This run uses the IHP SG13G2 PDK with a modified .lib file. The gates' delay, capacitance and power values were changed, so the results differ from those of the original IHP SG13G2. The other PDK files (.lef, .gds, wire RC) are unchanged.

### config.mk
export PLATFORM = ihp-sg13g2
export DESIGN_NAME = vmem_arbiter_flat
export DESIGN_NICKNAME = d
export VERILOG_FILES = /design/src/rtl/vmem_pkg.sv /design/src/rtl/vmem_arbiter_if.sv /design/src/rtl/vmem_wr_fifo.sv /design/src/rtl/vmem_arbiter.sv /design/src/flat_wrapper.sv
export SDC_FILE = /design/constraint.sdc
export NUM_CORES = 1
export LEC_CHECK = 0
export BUFFER_PORTS_ARGS = -buffer_cell sg13g2_buf_2
export CORE_MARGIN = 22
export CORE_UTILIZATION = 62
export CTS_BUF_LIST = sg13g2_buf_4 sg13g2_buf_8
export DETAILED_ROUTE_END_ITERATION = 10
export HOLD_SLACK_MARGIN = 0.02
export LIB_FILES = /design/modified/sg13g2_stdcell_typ_1p20V_25C.lib
export PLACE_DENSITY = 0.89
export SLEW_MARGIN = 0
export SYNTH_ARGS = -nofsm -noshare
export SYNTH_HDL_FRONTEND = slang
export SYNTH_HIERARCHICAL = 1
export SYNTH_SLANG_ARGS = --single-unit
### constraint.sdc
create_clock -name clock -period 4.3 [get_ports clock]
set_input_delay 0.645 -clock clock [delete_from_list [all_inputs] [get_ports clock]]
set_output_delay 0.645 -clock clock [all_outputs]
set_load 0.05 [all_outputs]
### src/rtl/vmem_pkg.sv
// Shared types for the frame-buffer arbiter: widths, pixel address packing,
// arbiter state encoding and the buffered write request.
package vmem_pkg;
  localparam int VMEM_AW = 19;
  localparam int VMEM_DW = 24;

  typedef enum logic [1:0] {IDLE, DRAIN, CLEAR} arb_state_t;

  typedef struct packed {
    logic [VMEM_AW-1:0] addr;
    logic [VMEM_DW-1:0] data;
  } wr_req_t;

  function automatic logic [VMEM_AW-1:0] vmem_addr(input logic [9:0] h, input logic [8:0] v);
    return {h, v};
  endfunction
endpackage

### src/rtl/vmem_arbiter_if.sv
// User-side bundle of the arbiter: scanout, write port, clear control, RAM port.
// slave = arbiter view, master = the surrounding logic / RAM view.
interface vmem_arbiter_if;
  import vmem_pkg::*;

  logic               sc_req;
  logic [VMEM_AW-1:0] sc_addr;
  logic [VMEM_DW-1:0] sc_data;
  logic               sc_rvalid;
  logic               wr_valid;
  logic               wr_ready;
  logic [VMEM_AW-1:0] wr_addr;
  logic [VMEM_DW-1:0] wr_data;
  logic               clr_start;
  logic [VMEM_DW-1:0] clr_color;
  logic               clr_busy;
  logic               clr_done;
  logic [VMEM_AW-1:0] mem_addr;
  logic               mem_we;
  logic [VMEM_DW-1:0] mem_wdata;
  logic [VMEM_DW-1:0] mem_rdata;
  logic [15:0]        stat_stall;

  modport slave (
    input  sc_req, sc_addr, wr_valid, wr_addr, wr_data, clr_start, clr_color, mem_rdata,
    output sc_data, sc_rvalid, wr_ready, clr_busy, clr_done, mem_addr, mem_we, mem_wdata, stat_stall
  );

  modport master (
    output sc_req, sc_addr, wr_valid, wr_addr, wr_data, clr_start, clr_color, mem_rdata,
    input  sc_data, sc_rvalid, wr_ready, clr_busy, clr_done, mem_addr, mem_we, mem_wdata, stat_stall
  );
endinterface

### src/rtl/vmem_wr_fifo.sv
// Small synchronous FIFO buffering pixel writes until the RAM port is free.
module vmem_wr_fifo
  import vmem_pkg::*;
#(
  parameter int FIFO_DEPTH = 4
) (
  input  logic    clock,
  input  logic    resetn,
  input  logic    push,
  input  wr_req_t push_data,
  input  logic    pop,
  output logic    full,
  output logic    empty,
  output wr_req_t head
);
  localparam int PW = $clog2(FIFO_DEPTH);

  wr_req_t       r_mem [FIFO_DEPTH];
  logic [PW-1:0] r_wp, r_rp;
  logic [PW:0]   r_cnt;
  logic          w_push, w_pop;

  assign full   = (r_cnt == (PW+1)'(FIFO_DEPTH));
  assign empty  = (r_cnt == '0);
  assign head   = r_mem[r_rp];
  assign w_push = push && !full;
  assign w_pop  = pop && !empty;

  always_ff @(posedge clock) begin
    if (w_push) r_mem[r_wp] <= push_data;
  end

  always_ff @(posedge clock) begin
    if (!resetn) begin
      r_wp  <= '0;
      r_rp  <= '0;
      r_cnt <= '0;
    end else begin
      if (w_push) r_wp <= r_wp + 1'b1;
      if (w_pop)  r_rp <= r_rp + 1'b1;
      case ({w_push, w_pop})
        2'b10:   r_cnt <= r_cnt + 1'b1;
        2'b01:   r_cnt <= r_cnt - 1'b1;
        default: r_cnt <= r_cnt;
      endcase
    end
  end
endmodule

### src/rtl/vmem_arbiter.sv
// Frame-buffer RAM owner: scanout reads always win; buffered writes and the
// fill-colour clear engine use idle cycles. VMEM_ARB_STATS_EN adds a stall counter.
module vmem_arbiter
  import vmem_pkg::*;
#(
  parameter int AW         = VMEM_AW,
  parameter int DW         = VMEM_DW,
  parameter int FIFO_DEPTH = 4,
  parameter int H_RES      = 640,
  parameter int V_RES      = 480
) (
  input  logic          clock,
  input  logic          resetn,
  vmem_arbiter_if.slave bus
);
  localparam logic [9:0] H_LAST = 10'(H_RES - 1);
  localparam logic [8:0] V_LAST = 9'(V_RES - 1);

  arb_state_t    r_state, w_state_nxt;
  logic [9:0]    r_h;
  logic [8:0]    r_v;
  logic [DW-1:0] r_clr_color;
  logic          r_rvalid, r_done;

  wr_req_t       w_head, w_push_req;
  logic          w_full, w_empty, w_push, w_pop;
  logic          w_clr_adv, w_clr_last;
  logic [AW-1:0] w_mem_addr;
  logic [DW-1:0] w_mem_wdata;
  logic          w_mem_we;

  assign w_push_req = '{addr: bus.wr_addr, data: bus.wr_data};
  assign w_push     = bus.wr_valid && bus.wr_ready;
  assign w_clr_last = (r_h == H_LAST) && (r_v == V_LAST);

  vmem_wr_fifo #(.FIFO_DEPTH(FIFO_DEPTH)) u_fifo (
    .clock(clock), .resetn(resetn),
    .push(w_push), .push_data(w_push_req), .pop(w_pop),
    .full(w_full), .empty(w_empty), .head(w_head)
  );

  assign bus.sc_data   = bus.mem_rdata;
  assign bus.sc_rvalid = r_rvalid;
  assign bus.wr_ready  = (r_state == IDLE) && !w_full;
  assign bus.clr_busy  = (r_state != IDLE);
  assign bus.clr_done  = r_done;
  assign bus.mem_addr  = w_mem_addr;
  assign bus.mem_we    = w_mem_we;
  assign bus.mem_wdata = w_mem_wdata;

  // Port grant: scanout, then clear, then buffered writes; nothing while in reset.
  always_comb begin
    w_mem_addr  = '0;
    w_mem_we    = 1'b0;
    w_mem_wdata = '0;
    w_pop       = 1'b0;
    w_clr_adv   = 1'b0;
    if (!resetn) begin
      w_mem_we = 1'b0;
    end else if (bus.sc_req) begin
      w_mem_addr = bus.sc_addr;
    end else if (r_state == CLEAR) begin
      w_mem_addr  = vmem_addr(r_h, r_v);
      w_mem_we    = 1'b1;
      w_mem_wdata = r_clr_color;
      w_clr_adv   = 1'b1;
    end else if (!w_empty) begin
      w_mem_addr  = w_head.addr;
      w_mem_we    = 1'b1;
      w_mem_wdata = w_head.data;
      w_pop       = 1'b1;
    end
  end

  always_comb begin
    w_state_nxt = r_state;
    unique case (r_state)
      IDLE:    if (bus.clr_start) w_state_nxt = DRAIN;
      DRAIN:   if (w_empty) w_state_nxt = CLEAR;
      CLEAR:   if (w_clr_adv && w_clr_last) w_state_nxt = IDLE;
      default: w_state_nxt = IDLE;
    endcase
  end

  always_ff @(posedge clock) begin
    if (!resetn) begin
      r_state     <= IDLE;
      r_h         <= '0;
      r_v         <= '0;
      r_clr_color <= '0;
      r_rvalid    <= 1'b0;
      r_done      <= 1'b0;
    end else begin
      r_state  <= w_state_nxt;
      r_rvalid <= bus.sc_req;
      r_done   <= w_clr_adv && w_clr_last;
      if (r_state == IDLE && bus.clr_start) r_clr_color <= bus.clr_color;
      if (r_state == DRAIN) begin
        r_h <= '0;
        r_v <= '0;
      end else if (w_clr_adv) begin
        if (r_h == H_LAST) begin
          r_h <= '0;
          r_v <= r_v + 9'd1;
        end else begin
          r_h <= r_h + 10'd1;
        end
      end
    end
  end

`ifdef VMEM_ARB_STATS_EN
  logic [15:0] r_stall;
  always_ff @(posedge clock) begin
    if (!resetn) r_stall <= '0;
    else if (bus.sc_req && (!w_empty || r_state == CLEAR) && r_stall != 16'hFFFF)
      r_stall <= r_stall + 16'd1;
  end
  assign bus.stat_stall = r_stall;
`else
  assign bus.stat_stall = '0;
`endif
endmodule

### src/flat_wrapper.sv
// flat-port wrapper written by rule: the top's interface ports become plain ports
module vmem_arbiter_flat import vmem_pkg::*;
#(
  parameter int AW         = VMEM_AW,
  parameter int DW         = VMEM_DW,
  parameter int FIFO_DEPTH = 4,
  parameter int H_RES      = 640,
  parameter int V_RES      = 480
)
  (clock, resetn, bus_sc_req, bus_sc_addr, bus_wr_valid, bus_wr_addr, bus_wr_data, bus_clr_start, bus_clr_color, bus_mem_rdata, bus_sc_data, bus_sc_rvalid, bus_wr_ready, bus_clr_busy, bus_clr_done, bus_mem_addr, bus_mem_we, bus_mem_wdata, bus_stat_stall);
  vmem_arbiter_if bus_i ();
  input  logic clock;
  input  logic resetn;
  input wire logic [$bits(bus_i.sc_req)-1:0] bus_sc_req;
  input wire logic [$bits(bus_i.sc_addr)-1:0] bus_sc_addr;
  input wire logic [$bits(bus_i.wr_valid)-1:0] bus_wr_valid;
  input wire logic [$bits(bus_i.wr_addr)-1:0] bus_wr_addr;
  input wire logic [$bits(bus_i.wr_data)-1:0] bus_wr_data;
  input wire logic [$bits(bus_i.clr_start)-1:0] bus_clr_start;
  input wire logic [$bits(bus_i.clr_color)-1:0] bus_clr_color;
  input wire logic [$bits(bus_i.mem_rdata)-1:0] bus_mem_rdata;
  output wire logic [$bits(bus_i.sc_data)-1:0] bus_sc_data;
  output wire logic [$bits(bus_i.sc_rvalid)-1:0] bus_sc_rvalid;
  output wire logic [$bits(bus_i.wr_ready)-1:0] bus_wr_ready;
  output wire logic [$bits(bus_i.clr_busy)-1:0] bus_clr_busy;
  output wire logic [$bits(bus_i.clr_done)-1:0] bus_clr_done;
  output wire logic [$bits(bus_i.mem_addr)-1:0] bus_mem_addr;
  output wire logic [$bits(bus_i.mem_we)-1:0] bus_mem_we;
  output wire logic [$bits(bus_i.mem_wdata)-1:0] bus_mem_wdata;
  output wire logic [$bits(bus_i.stat_stall)-1:0] bus_stat_stall;
  assign bus_i.sc_req = bus_sc_req;
  assign bus_i.sc_addr = bus_sc_addr;
  assign bus_i.wr_valid = bus_wr_valid;
  assign bus_i.wr_addr = bus_wr_addr;
  assign bus_i.wr_data = bus_wr_data;
  assign bus_i.clr_start = bus_clr_start;
  assign bus_i.clr_color = bus_clr_color;
  assign bus_i.mem_rdata = bus_mem_rdata;
  assign bus_sc_data = bus_i.sc_data;
  assign bus_sc_rvalid = bus_i.sc_rvalid;
  assign bus_wr_ready = bus_i.wr_ready;
  assign bus_clr_busy = bus_i.clr_busy;
  assign bus_clr_done = bus_i.clr_done;
  assign bus_mem_addr = bus_i.mem_addr;
  assign bus_mem_we = bus_i.mem_we;
  assign bus_mem_wdata = bus_i.mem_wdata;
  assign bus_stat_stall = bus_i.stat_stall;
  vmem_arbiter #(.AW(AW), .DW(DW), .FIFO_DEPTH(FIFO_DEPTH), .H_RES(H_RES), .V_RES(V_RES)) u_core (.clock(clock), .resetn(resetn), .bus(bus_i));
endmodule
### ihp-sg13g2_excerpts/config.mk
# From ihp-sg13g2/config.mk (excerpt)
# A value set with ?= is a default, which the design's own settings replace.
export DONT_USE_CELLS += \
sg13g2_lgcp_1 \
sg13g2_sighold \
sg13g2_slgcp_1 \
sg13g2_dfrbp_2
export IO_PLACER_V ?= Metal2
export IO_PLACER_H ?= Metal3
export CORE_MARGIN ?= 17.5
export PLACE_DENSITY ?= 0.65
export MIN_ROUTING_LAYER    ?= Metal2
export MAX_ROUTING_LAYER    ?= Metal5
### ihp-sg13g2_excerpts/tech.lef
# From ihp-sg13g2/lef/sg13g2_tech.lef (excerpt)
LAYER Metal1
  TYPE ROUTING ;
  DIRECTION HORIZONTAL ;
  PITCH 0.42 ;
  WIDTH 0.16 ;
END Metal1
LAYER Metal2
  TYPE ROUTING ;
  DIRECTION VERTICAL ;
  PITCH 0.48 ;
  WIDTH 0.20 ;
END Metal2
LAYER Metal3
  TYPE ROUTING ;
  DIRECTION HORIZONTAL ;
  PITCH 0.42 ;
  WIDTH 0.20 ;
END Metal3
LAYER Metal4
  TYPE ROUTING ;
  DIRECTION VERTICAL ;
  PITCH 0.48 ;
  WIDTH 0.20 ;
END Metal4
LAYER Metal5
  TYPE ROUTING ;
  DIRECTION HORIZONTAL ;
  PITCH 0.42 ;
  WIDTH 0.20 ;
END Metal5
# From ihp-sg13g2/lef/sg13g2_stdcell.lef (excerpt)
SITE CoreSite
  CLASS CORE ;
  SIZE 0.48 BY 3.78 ;
END CoreSite
### ihp-sg13g2_excerpts/setRC.tcl
# From ihp-sg13g2/setRC.tcl (excerpt)
# Resistance in kohm and capacitance in pF, per um of wire. Final timing uses extracted values instead.
set_layer_rc -layer Metal2 -resistance 2.53519E-03 -capacitance 1.69121E-04
set_layer_rc -layer Metal3 -resistance 1.54329E-03 -capacitance 1.82832E-04
set_layer_rc -layer Metal4 -resistance 6.31424E-04 -capacitance 1.66454E-04
set_layer_rc -layer Metal5 -resistance 6.84051E-04 -capacitance 8.57431E-05
set_wire_rc -signal -resistance 2.07259E-03 -capacitance 1.73072E-04
set_wire_rc -clock -resistance 2.48603E-03 -capacitance 1.44812E-04
### ihp-sg13g2_excerpts/modified/cells.lib
/* Modified .lib (not the original IHP SG13G2 values) */
/* Excerpt of the modified library that the flow read. Cells: for some kinds of gate, the type with
   the most total area after synthesis of the first run. Some cells of the worst setup path after
   layout of the first run are included. Some of that path's arcs have their delay table, with only
   the index points near the path's slews and loads. Of an arc's conditions, only those that set its
   delay on the path are kept. The other tables are samples, cut to their first index points.
   Everything else is left out. */
/* /design/modified/sg13g2_stdcell_typ_1p20V_25C.lib (modified) */
library (sg13g2_stdcell_typ_1p20V_25C) {
  delay_model : table_lookup;
  capacitive_load_unit (1,pf);
  leakage_power_unit : "1pW";
  time_unit : "1ns";
  voltage_unit : "1V";
  nom_voltage : 1.2;
  power_lut_template (POWER_7x7ds1) {
    variable_1 : input_transition_time;
    variable_2 : total_output_net_capacitance;
  }
  lu_table_template (TIMING_DELAY_7x7ds1) {
    variable_1 : input_net_transition;
    variable_2 : total_output_net_capacitance;
  }
  power_lut_template (passive_POWER_7x1ds1) {
    variable_1 : input_transition_time;
  }
  cell (sg13g2_a22oi_1) {
    area : 10.8486;
    cell_leakage_power : 70.8212;
    pin (Y) {
      direction : "output";
      function : "!((A1*A2)+(B1*B2))";
      timing () {
        related_pin : "B1";
        timing_sense : negative_unate;
        timing_type : combinational;
        when : "(A1 * !A2)";
        cell_fall (TIMING_DELAY_7x7ds1) {
          index_1 ("0.0966, 0.174, 0.3294, 0.6408");
          index_2 ("0.001, 0.0234");
          values ( \
            "0.0715813, 0.186753", \
            "0.0888246, 0.221492", \
            "0.112148, 0.278416", \
            "0.142101, 0.367036" \
          );
        }
      }
    }
    pin (A1) {
      direction : "input";
      capacitance : 0.0036933;
    }
    pin (A2) {
      direction : "input";
      capacitance : 0.00368387;
    }
    pin (B1) {
      direction : "input";
      capacitance : 0.00361507;
    }
    pin (B2) {
      direction : "input";
      capacitance : 0.00358831;
    }
  }
  cell (sg13g2_and2_1) {
    area : 9.072;
    cell_leakage_power : 85.3182;
    pin (X) {
      direction : "output";
      function : "(A*B)";
      timing () {
        related_pin : "A";
        timing_sense : positive_unate;
        timing_type : combinational;
        cell_rise (TIMING_DELAY_7x7ds1) {
          index_1 ("0.0186, 0.0966, 0.174");
          index_2 ("0.001, 0.0234");
          values ( \
            "0.078231, 0.159397", \
            "0.116215, 0.198529", \
            "0.141141, 0.22443" \
          );
        }
      }
    }
    pin (A) {
      direction : "input";
      capacitance : 0.00272054;
    }
    pin (B) {
      direction : "input";
      capacitance : 0.00271365;
    }
  }
  cell (sg13g2_buf_1) {
    area : 7.2576;
    pin (X) {
      direction : "output";
      function : "A";
      timing () {
        related_pin : "A";
        timing_sense : positive_unate;
        timing_type : combinational;
        cell_rise (TIMING_DELAY_7x7ds1) {
          index_1 ("0.174, 0.3294, 0.6408");
          index_2 ("0.0234, 0.039, 0.0648");
          values ( \
            "0.268123, 0.336519, 0.449458", \
            "0.318245, 0.386512, 0.498941", \
            "0.390943, 0.458624, 0.57091" \
          );
        }
      }
    }
    pin (A) {
      direction : "input";
      capacitance : 0.00248973;
    }
  }
  cell (sg13g2_buf_16) {
    area : 45.36;
    cell_leakage_power : 512.594;
    pin (X) {
      direction : "output";
      function : "A";
      internal_power () {
        related_pin : "A";
        rise_power (POWER_7x7ds1) {
          index_1 ("0.0186, 0.0966");
          index_2 ("0.001, 0.3744");
          values ( \
            "0.0747124, 0.0831425", \
            "0.0735376, 0.0793888" \
          );
        }
      }
    }
    pin (A) {
      direction : "input";
      capacitance : 0.0187549;
    }
  }
  cell (sg13g2_dfrbpq_1) {
    area : 48.9888;
    cell_leakage_power : 336.941;
    pin (Q) {
      direction : "output";
      function : "IQ";
      timing () {
        related_pin : "CLK";
        timing_sense : non_unate;
        timing_type : rising_edge;
        cell_rise (TIMING_DELAY_7x7ds1) {
          index_1 ("0.0186, 0.0966");
          index_2 ("0.001, 0.0234, 0.039, 0.0648");
          values ( \
            "0.181322, 0.257005, 0.307252, 0.390621", \
            "0.224904, 0.301254, 0.351635, 0.434589" \
          );
        }
      }
    }
    pin (CLK) {
      direction : "input";
      capacitance : 0.00224344;
      internal_power () {
        rise_power (passive_POWER_7x1ds1) {
          index_1 ("0.0186, 0.0966, 0.174");
          values ( \
            "0.00773276, 0.00746235, 0.00748083" \
          );
        }
      }
    }
    pin (D) {
      direction : "input";
      capacitance : 0.00114989;
    }
    pin (RESET_B) {
      direction : "input";
      capacitance : 0.00412019;
    }
    ff (IQ,IQN) {
      clear : "RESET_B'";
      clocked_on : "CLK";
      next_state : "D";
    }
  }
  cell (sg13g2_inv_1) {
    area : 5.4432;
    cell_leakage_power : 44.1022;
    pin (Y) {
      direction : "output";
      function : "!(A)";
      timing () {
        related_pin : "A";
        timing_sense : negative_unate;
        timing_type : combinational;
        cell_rise (TIMING_DELAY_7x7ds1) {
          index_1 ("0.0966, 0.174");
          index_2 ("0.001, 0.0234");
          values ( \
            "0.0450117, 0.143938", \
            "0.055889, 0.181964" \
          );
        }
      }
    }
    pin (A) {
      direction : "input";
      capacitance : 0.00338359;
    }
  }
  cell (sg13g2_mux2_1) {
    area : 18.144;
    cell_leakage_power : 179.827;
    pin (X) {
      direction : "output";
      function : "(!S*A0)+(S*A1)";
      timing () {
        related_pin : "A0";
        timing_sense : positive_unate;
        timing_type : combinational;
        cell_rise (TIMING_DELAY_7x7ds1) {
          index_1 ("0.0186, 0.0966, 0.174");
          index_2 ("0.001, 0.0234");
          values ( \
            "0.115088, 0.217964", \
            "0.166823, 0.270183", \
            "0.202027, 0.306689" \
          );
        }
      }
      internal_power () {
        related_pin : "S";
        rise_power (POWER_7x7ds1) {
          index_1 ("0.0186, 0.0966");
          index_2 ("0.001, 0.0234, 0.039");
          values ( \
            "0.00789679, 0.00822791, 0.00825184", \
            "0.00781732, 0.00813166, 0.00818246" \
          );
        }
      }
    }
    pin (A0) {
      direction : "input";
      capacitance : 0.00239127;
    }
    pin (A1) {
      direction : "input";
      capacitance : 0.00248076;
    }
    pin (S) {
      direction : "input";
      capacitance : 0.00434327;
    }
  }
  cell (sg13g2_nand2_1) {
    area : 7.2576;
    cell_leakage_power : 30.0609;
    pin (Y) {
      direction : "output";
      function : "!(A*B)";
    }
    pin (A) {
      direction : "input";
      capacitance : 0.0031168;
    }
    pin (B) {
      direction : "input";
      capacitance : 0.00321637;
    }
  }
  cell (sg13g2_nand2b_1) {
    area : 9.072;
    pin (Y) {
      direction : "output";
      function : "!(!A_N*B)";
      timing () {
        related_pin : "B";
        timing_sense : negative_unate;
        timing_type : combinational;
        cell_fall (TIMING_DELAY_7x7ds1) {
          index_1 ("0.0966, 0.174, 0.3294");
          index_2 ("0.039, 0.0648");
          values ( \
            "0.407482, 0.593031", \
            "0.467154, 0.655305", \
            "0.570904, 0.772233" \
          );
        }
      }
    }
    pin (A_N) {
      direction : "input";
      capacitance : 0.00242155;
    }
    pin (B) {
      direction : "input";
      capacitance : 0.0032674;
    }
  }
  cell (sg13g2_nor2_1) {
    area : 7.2576;
    cell_leakage_power : 42.291;
    pin (Y) {
      direction : "output";
      function : "!(A+B)";
    }
    pin (A) {
      direction : "input";
      capacitance : 0.00374004;
    }
    pin (B) {
      direction : "input";
      capacitance : 0.00359044;
    }
  }
  cell (sg13g2_nor2_2) {
    area : 10.8864;
    pin (Y) {
      direction : "output";
      function : "!(A+B)";
      timing () {
        related_pin : "A";
        timing_sense : negative_unate;
        timing_type : combinational;
        cell_rise (TIMING_DELAY_7x7ds1) {
          index_1 ("0.3294, 0.6408");
          index_2 ("0.0234, 0.039");
          values ( \
            "0.252073, 0.323422", \
            "0.322139, 0.412913" \
          );
        }
      }
    }
    pin (A) {
      direction : "input";
      capacitance : 0.00713808;
    }
    pin (B) {
      direction : "input";
      capacitance : 0.00689331;
    }
  }
  cell (sg13g2_o21ai_1) {
    area : 9.072;
    cell_leakage_power : 51.9224;
    pin (Y) {
      direction : "output";
      function : "!((A1+A2)*B1)";
      timing () {
        related_pin : "A1";
        timing_sense : negative_unate;
        timing_type : combinational;
        cell_rise (TIMING_DELAY_7x7ds1) {
          index_1 ("0.0186, 0.0966");
          index_2 ("0.001, 0.0234");
          values ( \
            "0.121652, 0.407001", \
            "0.173534, 0.465978" \
          );
        }
      }
    }
    pin (A1) {
      direction : "input";
      capacitance : 0.00374242;
    }
    pin (A2) {
      direction : "input";
      capacitance : 0.00370807;
    }
    pin (B1) {
      direction : "input";
      capacitance : 0.00356269;
    }
  }
  cell (sg13g2_or2_1) {
    area : 9.072;
    cell_leakage_power : 50.5538;
    pin (X) {
      direction : "output";
      function : "(A+B)";
      timing () {
        related_pin : "A";
        timing_sense : positive_unate;
        timing_type : combinational;
        cell_rise (TIMING_DELAY_7x7ds1) {
          index_1 ("0.0186, 0.0966, 0.174");
          index_2 ("0.001, 0.0234, 0.039");
          values ( \
            "0.0603124, 0.130905, 0.177378", \
            "0.100078, 0.17123, 0.21776", \
            "0.125722, 0.197804, 0.244291" \
          );
        }
      }
    }
    pin (A) {
      direction : "input";
      capacitance : 0.00291312;
    }
    pin (B) {
      direction : "input";
      capacitance : 0.0027106;
    }
  }
  cell (sg13g2_tiehi) {
    area : 7.2576;
    cell_leakage_power : 24.9684;
    pin (L_HI) {
      direction : "output";
      function : "1";
    }
  }
  cell (sg13g2_xnor2_1) {
    area : 14.5152;
    cell_leakage_power : 122.703;
    pin (Y) {
      direction : "output";
      function : "!(A^B)";
      timing () {
        related_pin : "A";
        timing_sense : non_unate;
        timing_type : combinational;
        cell_rise (TIMING_DELAY_7x7ds1) {
          index_1 ("0.0186, 0.0966");
          index_2 ("0.001, 0.0234, 0.039");
          values ( \
            "0.0571159, 0.195736, 0.290164", \
            "0.0860347, 0.229512, 0.324323" \
          );
        }
      }
    }
    pin (A) {
      direction : "input";
      capacitance : 0.00652128;
    }
    pin (B) {
      direction : "input";
      capacitance : 0.00590244;
    }
  }
}
Results with the modified .lib:
; ---- The excerpt's cells in the synthesized netlist of the first run
[synth_cells_by_type]
columns = cell_type, count, area_um2
row1 = dfrbpq_1, 228, 11169.4
row2 = mux2_1, 198, 3592.5
row3 = buf_16, 20, 907.2
row4 = buf_1, 60, 435.5
row5 = a22oi_1, 40, 433.9
row6 = nand2_1, 45, 326.6
row7 = and2_1, 28, 254.0
row8 = nor2_1, 28, 203.2
row9 = xnor2_1, 14, 203.2
row10 = inv_1, 36, 196.0
row11 = o21ai_1, 8, 72.6
row12 = nand2b_1, 4, 36.3
row13 = or2_1, 4, 36.3
row14 = tiehi, 2, 14.5
row15 = nor2_2, 1, 10.9
row16 = other types (24), 130, 2685.3
row17 = total, 846, 20577.4

; ---- Cell delays on the worst setup path of the routed design of the first run
; Extracted parasitics: loads include the wires, and delays are computed at the effective capacitance, not at the whole load.
[layout_launch]
path_kind = register to output
launch_clk_at_ns = 0.4774
[layout_path_arcs]
columns = cell_type, arc, edge_in_out, input_wire_delay_ns, input_slew_ns, fanout, load_pF, cell_delay_ns, t_out_ns
row1 = dfrbpq_1, CLK -> Q, rise -> rise, 0.0000, 0.0517, 6, 0.0313, 0.3008, 0.7782
row2 = nand2b_1, B -> Y, rise -> fall, 0.0004, 0.1534, 8, 0.0427, 0.4777, 1.2563
row3 = nor2_2, A -> Y, fall -> rise, 0.0002, 0.4448, 7, 0.0360, 0.3412, 1.5977
row4 = buf_1, A -> X, rise -> rise, 0.0002, 0.2709, 8, 0.0639, 0.4736, 2.0714
row5 = buf_1, A -> X, rise -> rise, 0.0055, 0.4156, 8, 0.0462, 0.4371, 2.5140
row6 = a22oi_1, B1 -> Y, rise -> fall, 0.0008, 0.3046, 1, 0.0078, 0.1573, 2.6721
row7 = inv_1, A -> Y, fall -> rise, 0.0001, 0.1151, 1, 0.0035, 0.0596, 2.7318
row8 = buf_2, A -> X, rise -> rise, 0.0000, 0.0458, 1, 0.0542, 0.2349, 2.9667
[layout_path_end]
arrival_time_ns = 2.9676
t_required_ns = 3.6550
setup_slack_ns = 0.6874

Results with the modified .lib:
==> out/results.ini, run 1 <==
[run]
cap_violations = 0

[sta]
finalCritPeriodShare = 0.840
finalSetupViolCount = 0
skew_ns = 0.0124
drv_fanout = 0
max_slew_margin = 0.633
drv_slew = 0
hold_violations = 0
tightest_slew_ns = 0.921
timing.setup.tns_ns = 0
final.min_clock_period_ns = 3.61
max_freq_mhz = 277
rsz0062_at_grt = false

[pwr]
power_leakage_nw = 366
powerDensity_mw_per_mm2 = 201
ir_worst_vdd_uv = 2630

[min_path]
min_path_type = register to register

[worst_setup_path]
crit_chain = nand2b_1, nor2_2, buf_1, buf_1, a22oi_1, inv_1, buf_2
crit_path_end_kind = output pin
cp-start-kind = register
cpMostUsedCell = buf_1
path_max_fanout = 8
critPathKind = register to output pin
slowest_stage = nand2b_1
slowest_delay_ns = 0.48
crit_required_ns = 3.65
worstPathArrival_ns = 2.97

[finish]
fin_nets = 1358
fin_cells = 1245
drive_above_1_share = 0.165
diodes = 0
syn_to_final_growth_pct = 14.5
final_core_util = 0.714

[route]
drt_wl_total_um = 35900
drtAntennaViolNets = 0
vias_per_cell = 5.67
wl_per_cell_um = 28.8
vias = 7059
drtIter0Drc = 316
drc_errors = 0
dr.pass1.iters = 5

[clock_tree]
clk_pin_slew_ns = 0.05
htree_levels = 3
cts-root-buf = buf_8
postCtsSetupBuffers = 0
cts_buffer_depth = 3
cts_resized = 0
cts_tree = built
numCtsBuffers = 38
cts.sinks = 228
hold_buffers = 0
clkLatencyLatePin_ns = 0.48

[yosys]
ys.warnings.count = 5
muxShareOfSynthArea = 0.254
post_synth_xor_area_fraction = 0.0148
synth_comb_area_leader = multiplexers
syn_area_mm2 = 0.0206
postSynthCellCount = 846
ys_types = 39
synth-compound-area-share = 0.0288
synth_simple_gate_area_share = 0.0714
avgSynthCellArea_um2 = 24.3
synth_top_area_frac = 0.543
ys_ff_latch = 228
synthTopCellsByArea = dfrbpq_1, mux2_1, mux4_1, buf_16, buf_1
synth_flop_cell = dfrbpq_1
yosys.area.top_type = dfrbpq_1
yosysMostFrequentCell = dfrbpq_1
ys_seq_area_frac = 0.543
synth_common_cells = dfrbpq_1, mux2_1, buf_1

[floorplanning]
initial_core_util = 0.623
core_mm2 = 0.0330
die_x_um = 226
io_pins = 203
tapCellCount = 0
die_area_mm2 = 0.0512
die_h_um = 226
fp-row-count = 48

[global_route]
overflow = 0
grt_pass1_wl_um = 54800
grt_util_all_layers = 0.0920
grt_pass1_vias = 7706
grt_max_degree = 9
antenna_found_initial = 0

[outcome]
status = finished, final reports clean

[placement]
hpwl_um = 28100
gp_routability_congestion = 0.555
place_inst = 1203
numPortBuffers = 138

==> critical path: cells and delay by family (launching register included) <==
family	cells	cell delay, ns
compound gates	1	0.16
buf+inv	4	1.20
flops	1	0.30
simple gates	2	0.82
==> final timing paths <==
kind | start | end | slack (ns) | cells past startpoint
worst max-delay path | u_core/r_state[1] | bus_mem_wdata[8] | 0.69 | 7
worst min-delay path | u_core/u_fifo/r_mem[3][3] | u_core/u_fifo/r_mem[3][3] | 0.41 | 1
worst max register to register | u_core/u_fifo/r_cnt[2] | u_core/u_fifo/r_mem[0][14] | 1.05 | 9
worst min register to register | u_core/u_fifo/r_mem[3][3] | u_core/u_fifo/r_mem[3][3] | 0.41 | 1
==> logic make-up after synthesis <==
kind of cell | Yosys count
AOI/OAI and AO/OA | 57
xor gates and xnor gates | 21
buffers and inverters | 132
DFF | 228
muxes | 241
other | 3
and+or+nand+nor | 164
==> per-stage QoR <==
step | area (um^2) | hold WS (ns) | total power, mW | setup WS, ns
6_report | 23600 | 0.408 | 4.73 | 0.687
5_1_grt | 23600 | 0.419 | 4.93 | 0.413
4_1_cts | 23600 | 0.411 | 4.75 | 0.641
3_5_place_dp | 22600 | 0.396 | 3.54 | 0.875
3_3_place_gp | 22600 | 0.379 | 3.50 | 0.958
2_1_floorplan | 22300 | 0.354 | 3.37 | 1.60
==> area by class of cell <==
| cell class | count | area [um^2] |
|---|---|---|
| timing repair buffer | 212 | 1840 |
| tie | 244 | 1770 |
| fill | 1380 | 9440 |
| sequential | 228 | 11200 |
| multi-input combinational | 483 | 7600 |
| inverter | 36 | 196 |
| clock buffer | 42 | 991 |
==> metal layers <==
layer	part of all wire	wire (um)	track usage	vias up
Metal1	-	-	-	3741
Metal2	0.54	19400	0.231	3184
Metal3	0.44	15600	0.145	134
Metal4	0.022	802	0.00156	0
Metal5	0	0	0	-
==> report_power, final <==
group / total (mW) / internal, mW / switching, mW
clock: 1.22 / 0.727 / 0.495
sequential: 2.78 / 2.59 / 0.196
combinational: 0.726 / 0.437 / 0.288
==> registers in the layout, indices dropped and copies added (netlist names), named ones only <==
name                  cells
u_core/r_v                9
u_core/u_fifo/r_mem     172
u_core/r_clr_color       24
u_core/bus.sc_rvalid      1
u_core/bus.clr_done       1
u_core/u_fifo/r_cnt       3
u_core/r_h               10
u_core/u_fifo/r_wp        2
u_core/u_fifo/r_rp        2
u_core/r_state            2
==> cell usage in the layout, fill, tap and decap left out, types with 8 or more instances in the layout <==
| cell type | instances |
|---|---|
| dfrbpq_1 | 228 |
| tiehi | 228 |
| mux2_1 | 198 |
| buf_2 | 150 |
| buf_1 | 59 |
| nand2_1 | 45 |
| buf_8 | 43 |
| mux4_1 | 43 |
| a22oi_1 | 40 |
| inv_1 | 36 |
| and2_1 | 28 |
| nor2_1 | 28 |
| tielo | 16 |
| xnor2_1 | 14 |
| nand3_1 | 10 |
| a21oi_1 | 8 |
| o21ai_1 | 8 |
| nor4_1 | 8 |
No activity file was read; power rests on OpenSTA's default activity.
==> inputs of run 2 (changes only) <==
--- a/config.mk
+++ b/config.mk
@@ -7,12 +7,12 @@
 export LEC_CHECK = 0
 export BUFFER_PORTS_ARGS = -buffer_cell sg13g2_buf_2
 export CORE_MARGIN = 22
-export CORE_UTILIZATION = 62
+export CORE_UTILIZATION = 52
 export CTS_BUF_LIST = sg13g2_buf_4 sg13g2_buf_8
 export DETAILED_ROUTE_END_ITERATION = 10
 export HOLD_SLACK_MARGIN = 0.02
 export LIB_FILES = /design/modified/sg13g2_stdcell_typ_1p20V_25C.lib
-export PLACE_DENSITY = 0.89
+export PLACE_DENSITY = 0.79
 export SLEW_MARGIN = 0
 export SYNTH_ARGS = -nofsm -noshare
 export SYNTH_HDL_FRONTEND = slang
==> constraint.sdc (replaced) <==
create_clock -name clock -period 3 [get_ports clock]
set_input_delay 0.45 -clock clock [delete_from_list [all_inputs] [get_ports clock]]
set_output_delay 0.45 -clock clock [all_outputs]
set_load 0.05 [all_outputs]
Results with the modified .lib:
==> out/results.ini, run 2 (synthesis results as in run 1) <==
[outcome]
status = finished, final reports clean

[min_path]
min_to = u_core/r_state[1]
hold_start = resetn
min_path_type = input port to register
holdPathStages = 2

[sta]
timing.setup.tns_ns = 0
finalCritPeriodShare = 0.937
drv_slew = 0
rsz0062_at_grt = true
final.min_clock_period_ns = 2.81
max_freq_mhz = 356
skew_ns = 0.00951
drv_fanout = 0
finalSetupViolCount = 0
tightest_slew_ns = 0.577
hold_violations = 0
max_slew_margin = 0.770

[finish]
final_cell_mix = tiehi, dfrbpq_1, mux2_1
top_regs = u_core/u_fifo/r_mem (172), u_core/r_clr_color (24), u_core/r_h (10)
syn_to_final_growth_pct = 15.0
largest_reg_flops = 172
diodes = 0
final.fill_count = 1900
layout_commonest_cell = tiehi
top_register = u_core/u_fifo/r_mem
fin_nets = 1359
drive_above_1_share = 0.179
finalInstanceArea_mm2 = 0.0237

[pwr]
ir_worst_vdd_uv = 5710
power_leakage_nw = 521
powerDensity_mw_per_mm2 = 287

[clock_tree]
cts.sinks = 228
clkLatencyLatePin_ns = 0.49
htree_levels = 3
numCtsBuffers = 38
cts-root-buf = buf_8
clk_pin_slew_ns = 0.05
cts_tree = built
cts_buffer_depth = 3
hold_buffers = 0

[placement]
hpwl_um = 28500
numPortBuffers = 138
gp_routability_congestion = 0.519
post_dp_cell_area_mm2 = 0.0226

[route]
vias_per_cell = 5.65
drtIter0Drc = 329
wl_metal3_um = 15800
drt_wl_total_um = 36200
dr.pass1.iters = 4
drc_errors = 0
wl_metal4_um = 410
drtAntennaViolNets = 0
wl_metal2_um = 19900
wl_per_cell_um = 29.0
vias = 7040

[floorplanning]
initial_core_util = 0.527
tapCellCount = 0
fp-row-count = 52
core_mm2 = 0.0391
io_pins = 203
die_h_um = 243
die_area_mm2 = 0.0590
die_x_um = 243

[global_route]
antenna_found_initial = 0
overflow = 0
grt_max_degree = 9
grt_pass1_vias = 7662
grt_util_all_layers = 0.0800
grt_pass1_wl_um = 54400

[worst_setup_path]
rr_startpoint = u_core/u_fifo/r_cnt[2]
cp-start-kind = register
crit_path_end_kind = output pin
r2r_cells = 10
rrSetupSlack_ns = 0.36
crit_required_ns = 2.55
critPathKind = register to output pin
worstReg2RegEnd = u_core/u_fifo/r_mem[2][3]
path_max_fanout = 8
worstPathArrival_ns = 2.36

[run]
cap_violations = 0

## run 2: cell count changes in the layout (fill, tap and decap cells not counted)
cell,before,now
buf_1,59,44
buf_2,150,160
buf_4,2,5
buf_8,43,46
dfrbpq_1,228,227
dfrbpq_2,0,1
## run 2: worst max-delay path by stage
| stage | start | endpoint | slack, ns | cells after the start |
|---|---|---|---|---|
| global route | u_core/u_fifo/r_cnt[0] | bus_mem_wdata[16] | -0.02 | 8 |
| global placement | u_core/u_fifo/r_cnt[2] | u_core/u_fifo/r_mem[0][7] | 0.12 | 9 |
| detailed placement | u_core/u_fifo/r_cnt[2] | u_core/u_fifo/r_mem[2][7] | 0.15 | 9 |
| CTS | u_core/u_fifo/r_cnt[0] | bus_mem_wdata[16] | 0.005 | 8 |
| finish | u_core/u_fifo/r_cnt[0] | bus_mem_wdata[16] | 0.19 | 8 |
| floorplan | u_core/u_fifo/r_cnt[0] | u_core/u_fifo/r_mem[0][0] | 0.44 | 11 |
## run 2: power breakdown
group,switching (mW),internal (mW)
logic,0.420,0.629
clock network,0.705,1.04
registers,0.281,3.71
## run 2: stage by stage
step	total power, mW	instances	worst slack (ns)	hold slack (ns)	utilization
CTS	6.82	1244	0.00494	0.238	0.605
floorplan	4.84	1087	0.445	0.354	-
global route	7.09	1246	-0.0173	0.213	0.606
finish	6.79	1246	0.190	0.264	0.606
detailed placement	5.08	1202	0.145	0.386	0.579
global placement	5.03	1202	0.121	0.380	0.579
## run 2: worst max-delay path: stages (launching register included)
cell,delay [ns]
dfrbpq_1,0.22
buf_1,0.27
nor3_1,0.16
nor3_2,0.21
buf_4,0.31
buf_2,0.27
a22oi_1,0.13
inv_1,0.07
buf_2,0.24
## run 2: area by class of cell
cell class / count / area (um^2) / share of cell area
Sequential cell: 228 / 11200 / 0.472
Inverter: 36 / 196 / 0.00828
Clock buffer: 42 / 991 / 0.0419
Timing Repair Buffer: 213 / 1940 / 0.0819
Multi-Input combinational cell: 483 / 7600 / 0.321
Tie cell: 244 / 1770 / 0.0748
## run 2: layer usage
layer,global-route usage,vias to the layer above,part of all wire
Metal5,0,-,0
Metal4,0.000373,0,0.011
Metal3,0.127,109,0.44
Metal2,0.200,3184,0.55
Metal1,-,3747,-
## run 2: what timing repair did
action	4_1_cts	5_1_grt
resized for setup	0	9
endpoints found under the setup margin	0	71
setup buffers	0	2
hold endpoints to repair	0	0
==> inputs of run 3 (changes only) <==
--- a/config.mk
+++ b/config.mk
@@ -7,12 +7,12 @@
 export LEC_CHECK = 0
 export BUFFER_PORTS_ARGS = -buffer_cell sg13g2_buf_2
 export CORE_MARGIN = 22
-export CORE_UTILIZATION = 52
+export CORE_UTILIZATION = 45
 export CTS_BUF_LIST = sg13g2_buf_4 sg13g2_buf_8
 export DETAILED_ROUTE_END_ITERATION = 10
 export HOLD_SLACK_MARGIN = 0.02
 export LIB_FILES = /design/modified/sg13g2_stdcell_typ_1p20V_25C.lib
-export PLACE_DENSITY = 0.79
+export PLACE_DENSITY = 0.7
 export SLEW_MARGIN = 0
 export SYNTH_ARGS = -nofsm -noshare
 export SYNTH_HDL_FRONTEND = slang
Results with the modified .lib:
==> out/results.ini, run 3 (synthesis results as in run 1) <==
[outcome]
status = finished, final reports clean

[sta]
final.min_clock_period_ns = 2.82
rsz0062_at_grt = true
max_slew_margin = 0.771
finalCritPeriodShare = 0.939
finalWorstSetupSlack_ns = 0.184
timing.setup.tns_ns = 0
drv_slew = 0
finalSetupViolCount = 0
drv_fanout = 0
max_freq_mhz = 355
hold_violations = 0
skew_ns = 0.0187
tightest_slew_ns = 0.575

[global_route]
grt_max_degree = 9
grt_pass1_wl_um = 55600
grt_pass1_vias = 7684
busiest_layer = Metal2
grt_util_all_layers = 0.0736
gr-usage-metal2 = 0.184
antenna_found_initial = 0
overflow = 0
grtUsagemetal3 = 0.117
grt_use_metal4 = 0.0000664

[clock_tree]
cts_buffer_depth = 3
clkLatencyLatePin_ns = 0.49
cts-root-buf = buf_8
numCtsBuffers = 38
clk_pin_slew_ns = 0.05
cts.sinks = 228
htree_levels = 3
cts_tree = built

[placement]
hpwl_um = 29300
gp_routability_congestion = 0.503
dp_slack_ns = 0.294
numPortBuffers = 138

[route]
drtIter0Drc = 266
vias = 6906
dr.pass1.iters = 4
drt_wl_total_um = 36900
drtAntennaViolNets = 0
wl_metal2_um = 20300
wl_metal4_um = 457
wl_metal3_um = 16100
vias_per_cell = 5.52
wl_per_cell_um = 29.5
drc_errors = 0

[finish]
final_cell_mix = tiehi, dfrbpq_1, mux2_1
layout_commonest_cell = tiehi
top_regs = u_core/u_fifo/r_mem (172), u_core/r_clr_color (24), u_core/r_h (10)
fin_nets = 1364
top_register = u_core/u_fifo/r_mem
drive_above_1_share = 0.176
syn_to_final_growth_pct = 15.2
largest_reg_flops = 172
diodes = 0

[pwr]
p_int_mw = 5.38
powerDensity_mw_per_mm2 = 286
switching_share = 0.207
power_leakage_nw = 680
combPwrFrac = 0.154
ir_worst_vdd_uv = 2840
clkPwrFrac = 0.260
power.switching_mw = 1.40
power_frac_seq = 0.586

[worst_setup_path]
rrSetupSlack_ns = 0.31
crit_path_end_kind = output pin
path_max_fanout = 8
critPathKind = register to output pin
r2r_cells = 10
worstReg2RegEnd = u_core/u_fifo/r_mem[3][22]
worstPathArrival_ns = 2.37
worstSetupEndpoint = bus_mem_wdata[0]
crit_required_ns = 2.55
cp-start-kind = register
rr_startpoint = u_core/u_fifo/r_cnt[2]

[floorplanning]
initial_core_util = 0.455
io_pins = 203
die_area_mm2 = 0.0665
die_h_um = 258
tapCellCount = 0
die_x_um = 258
core_mm2 = 0.0452
fp-row-count = 56

[min_path]
min_path_type = input port to register

[run]
cap_violations = 0

==> run 3: cell types whose count changed in the layout (fill, tap and decap cells not counted), sizes merged <==
cell  previous run  this run
buf            255       260
==> run 3: through the flow <==
stage / hold slack [ns] / util / std cells / power (mW) / cell area [um^2]
final: 0.261 / 0.524 / 1251 / 6.79 / 23700
after global routing: 0.229 / 0.524 / 1251 / 7.10 / 23700
after CTS: 0.232 / 0.524 / 1251 / 6.84 / 23700
after detailed placement: 0.384 / 0.501 / 1208 / 5.08 / 22700
after global placement: 0.374 / 0.501 / 1208 / 5.04 / 22700
after floorplan: 0.354 / - / 1087 / 4.84 / 22300
==> run 3: power groups by stage <==
stage	clock, mW	sequential (mW)	combinational (mW)
floorplan	0	3.91	0.924
global placement	0	4.01	1.03
detailed placement	0	4.03	1.04
CTS	1.80	3.99	1.05
global route	1.91	4.05	1.14
finish	1.76	3.98	1.04
==> run 3: critical path, stage by stage, from the launching register on <==
cell and delay (ns):
dfrbpq_1 0.37, buf_1 0.31, buf_1 0.43, mux4_1 0.38, a22oi_1 0.12, inv_1 0.06
buf_2 0.22
==> run 3: worst min path at each step <==
stage | from | endpoint | slack (ns) | cells past startpoint
2_1_floorplan | u_core/r_state[1] | u_core/r_state[0] | 0.35 | 1
3_3_place_gp | u_core/r_state[1] | u_core/r_state[0] | 0.37 | 1
3_5_place_dp | u_core/r_state[1] | u_core/r_state[0] | 0.38 | 1
4_1_cts | resetn | u_core/r_state[0] | 0.23 | 3
5_1_grt | bus_wr_addr[16] | u_core/u_fifo/r_mem[1][40] | 0.23 | 2
6_report | resetn | u_core/r_state[0] | 0.26 | 3
==> run 3: area by class of cell <==
class	instances	area [um^2]
tie	244	1770
timing repair buffer	218	1970
fill	2452	21500
multi-input combinational	483	7600
clock buffer	42	991
inverter	36	196
sequential	228	11200
==> run 3: routing by layer <==
metal   part of all wire  vias to the layer above
Metal3              0.44                       79
Metal1                 -                     3757
Metal2              0.55                     3070
Metal5                 0                        -
Metal4             0.012                        0
==> run 3: what timing repair did <==
action	CTS	global route
resized for setup	2	10
setup buffers	1	0
hold endpoints to repair	0	0
hold buffers	0	0
endpoints found under the setup margin	38	39
cloned	0	0
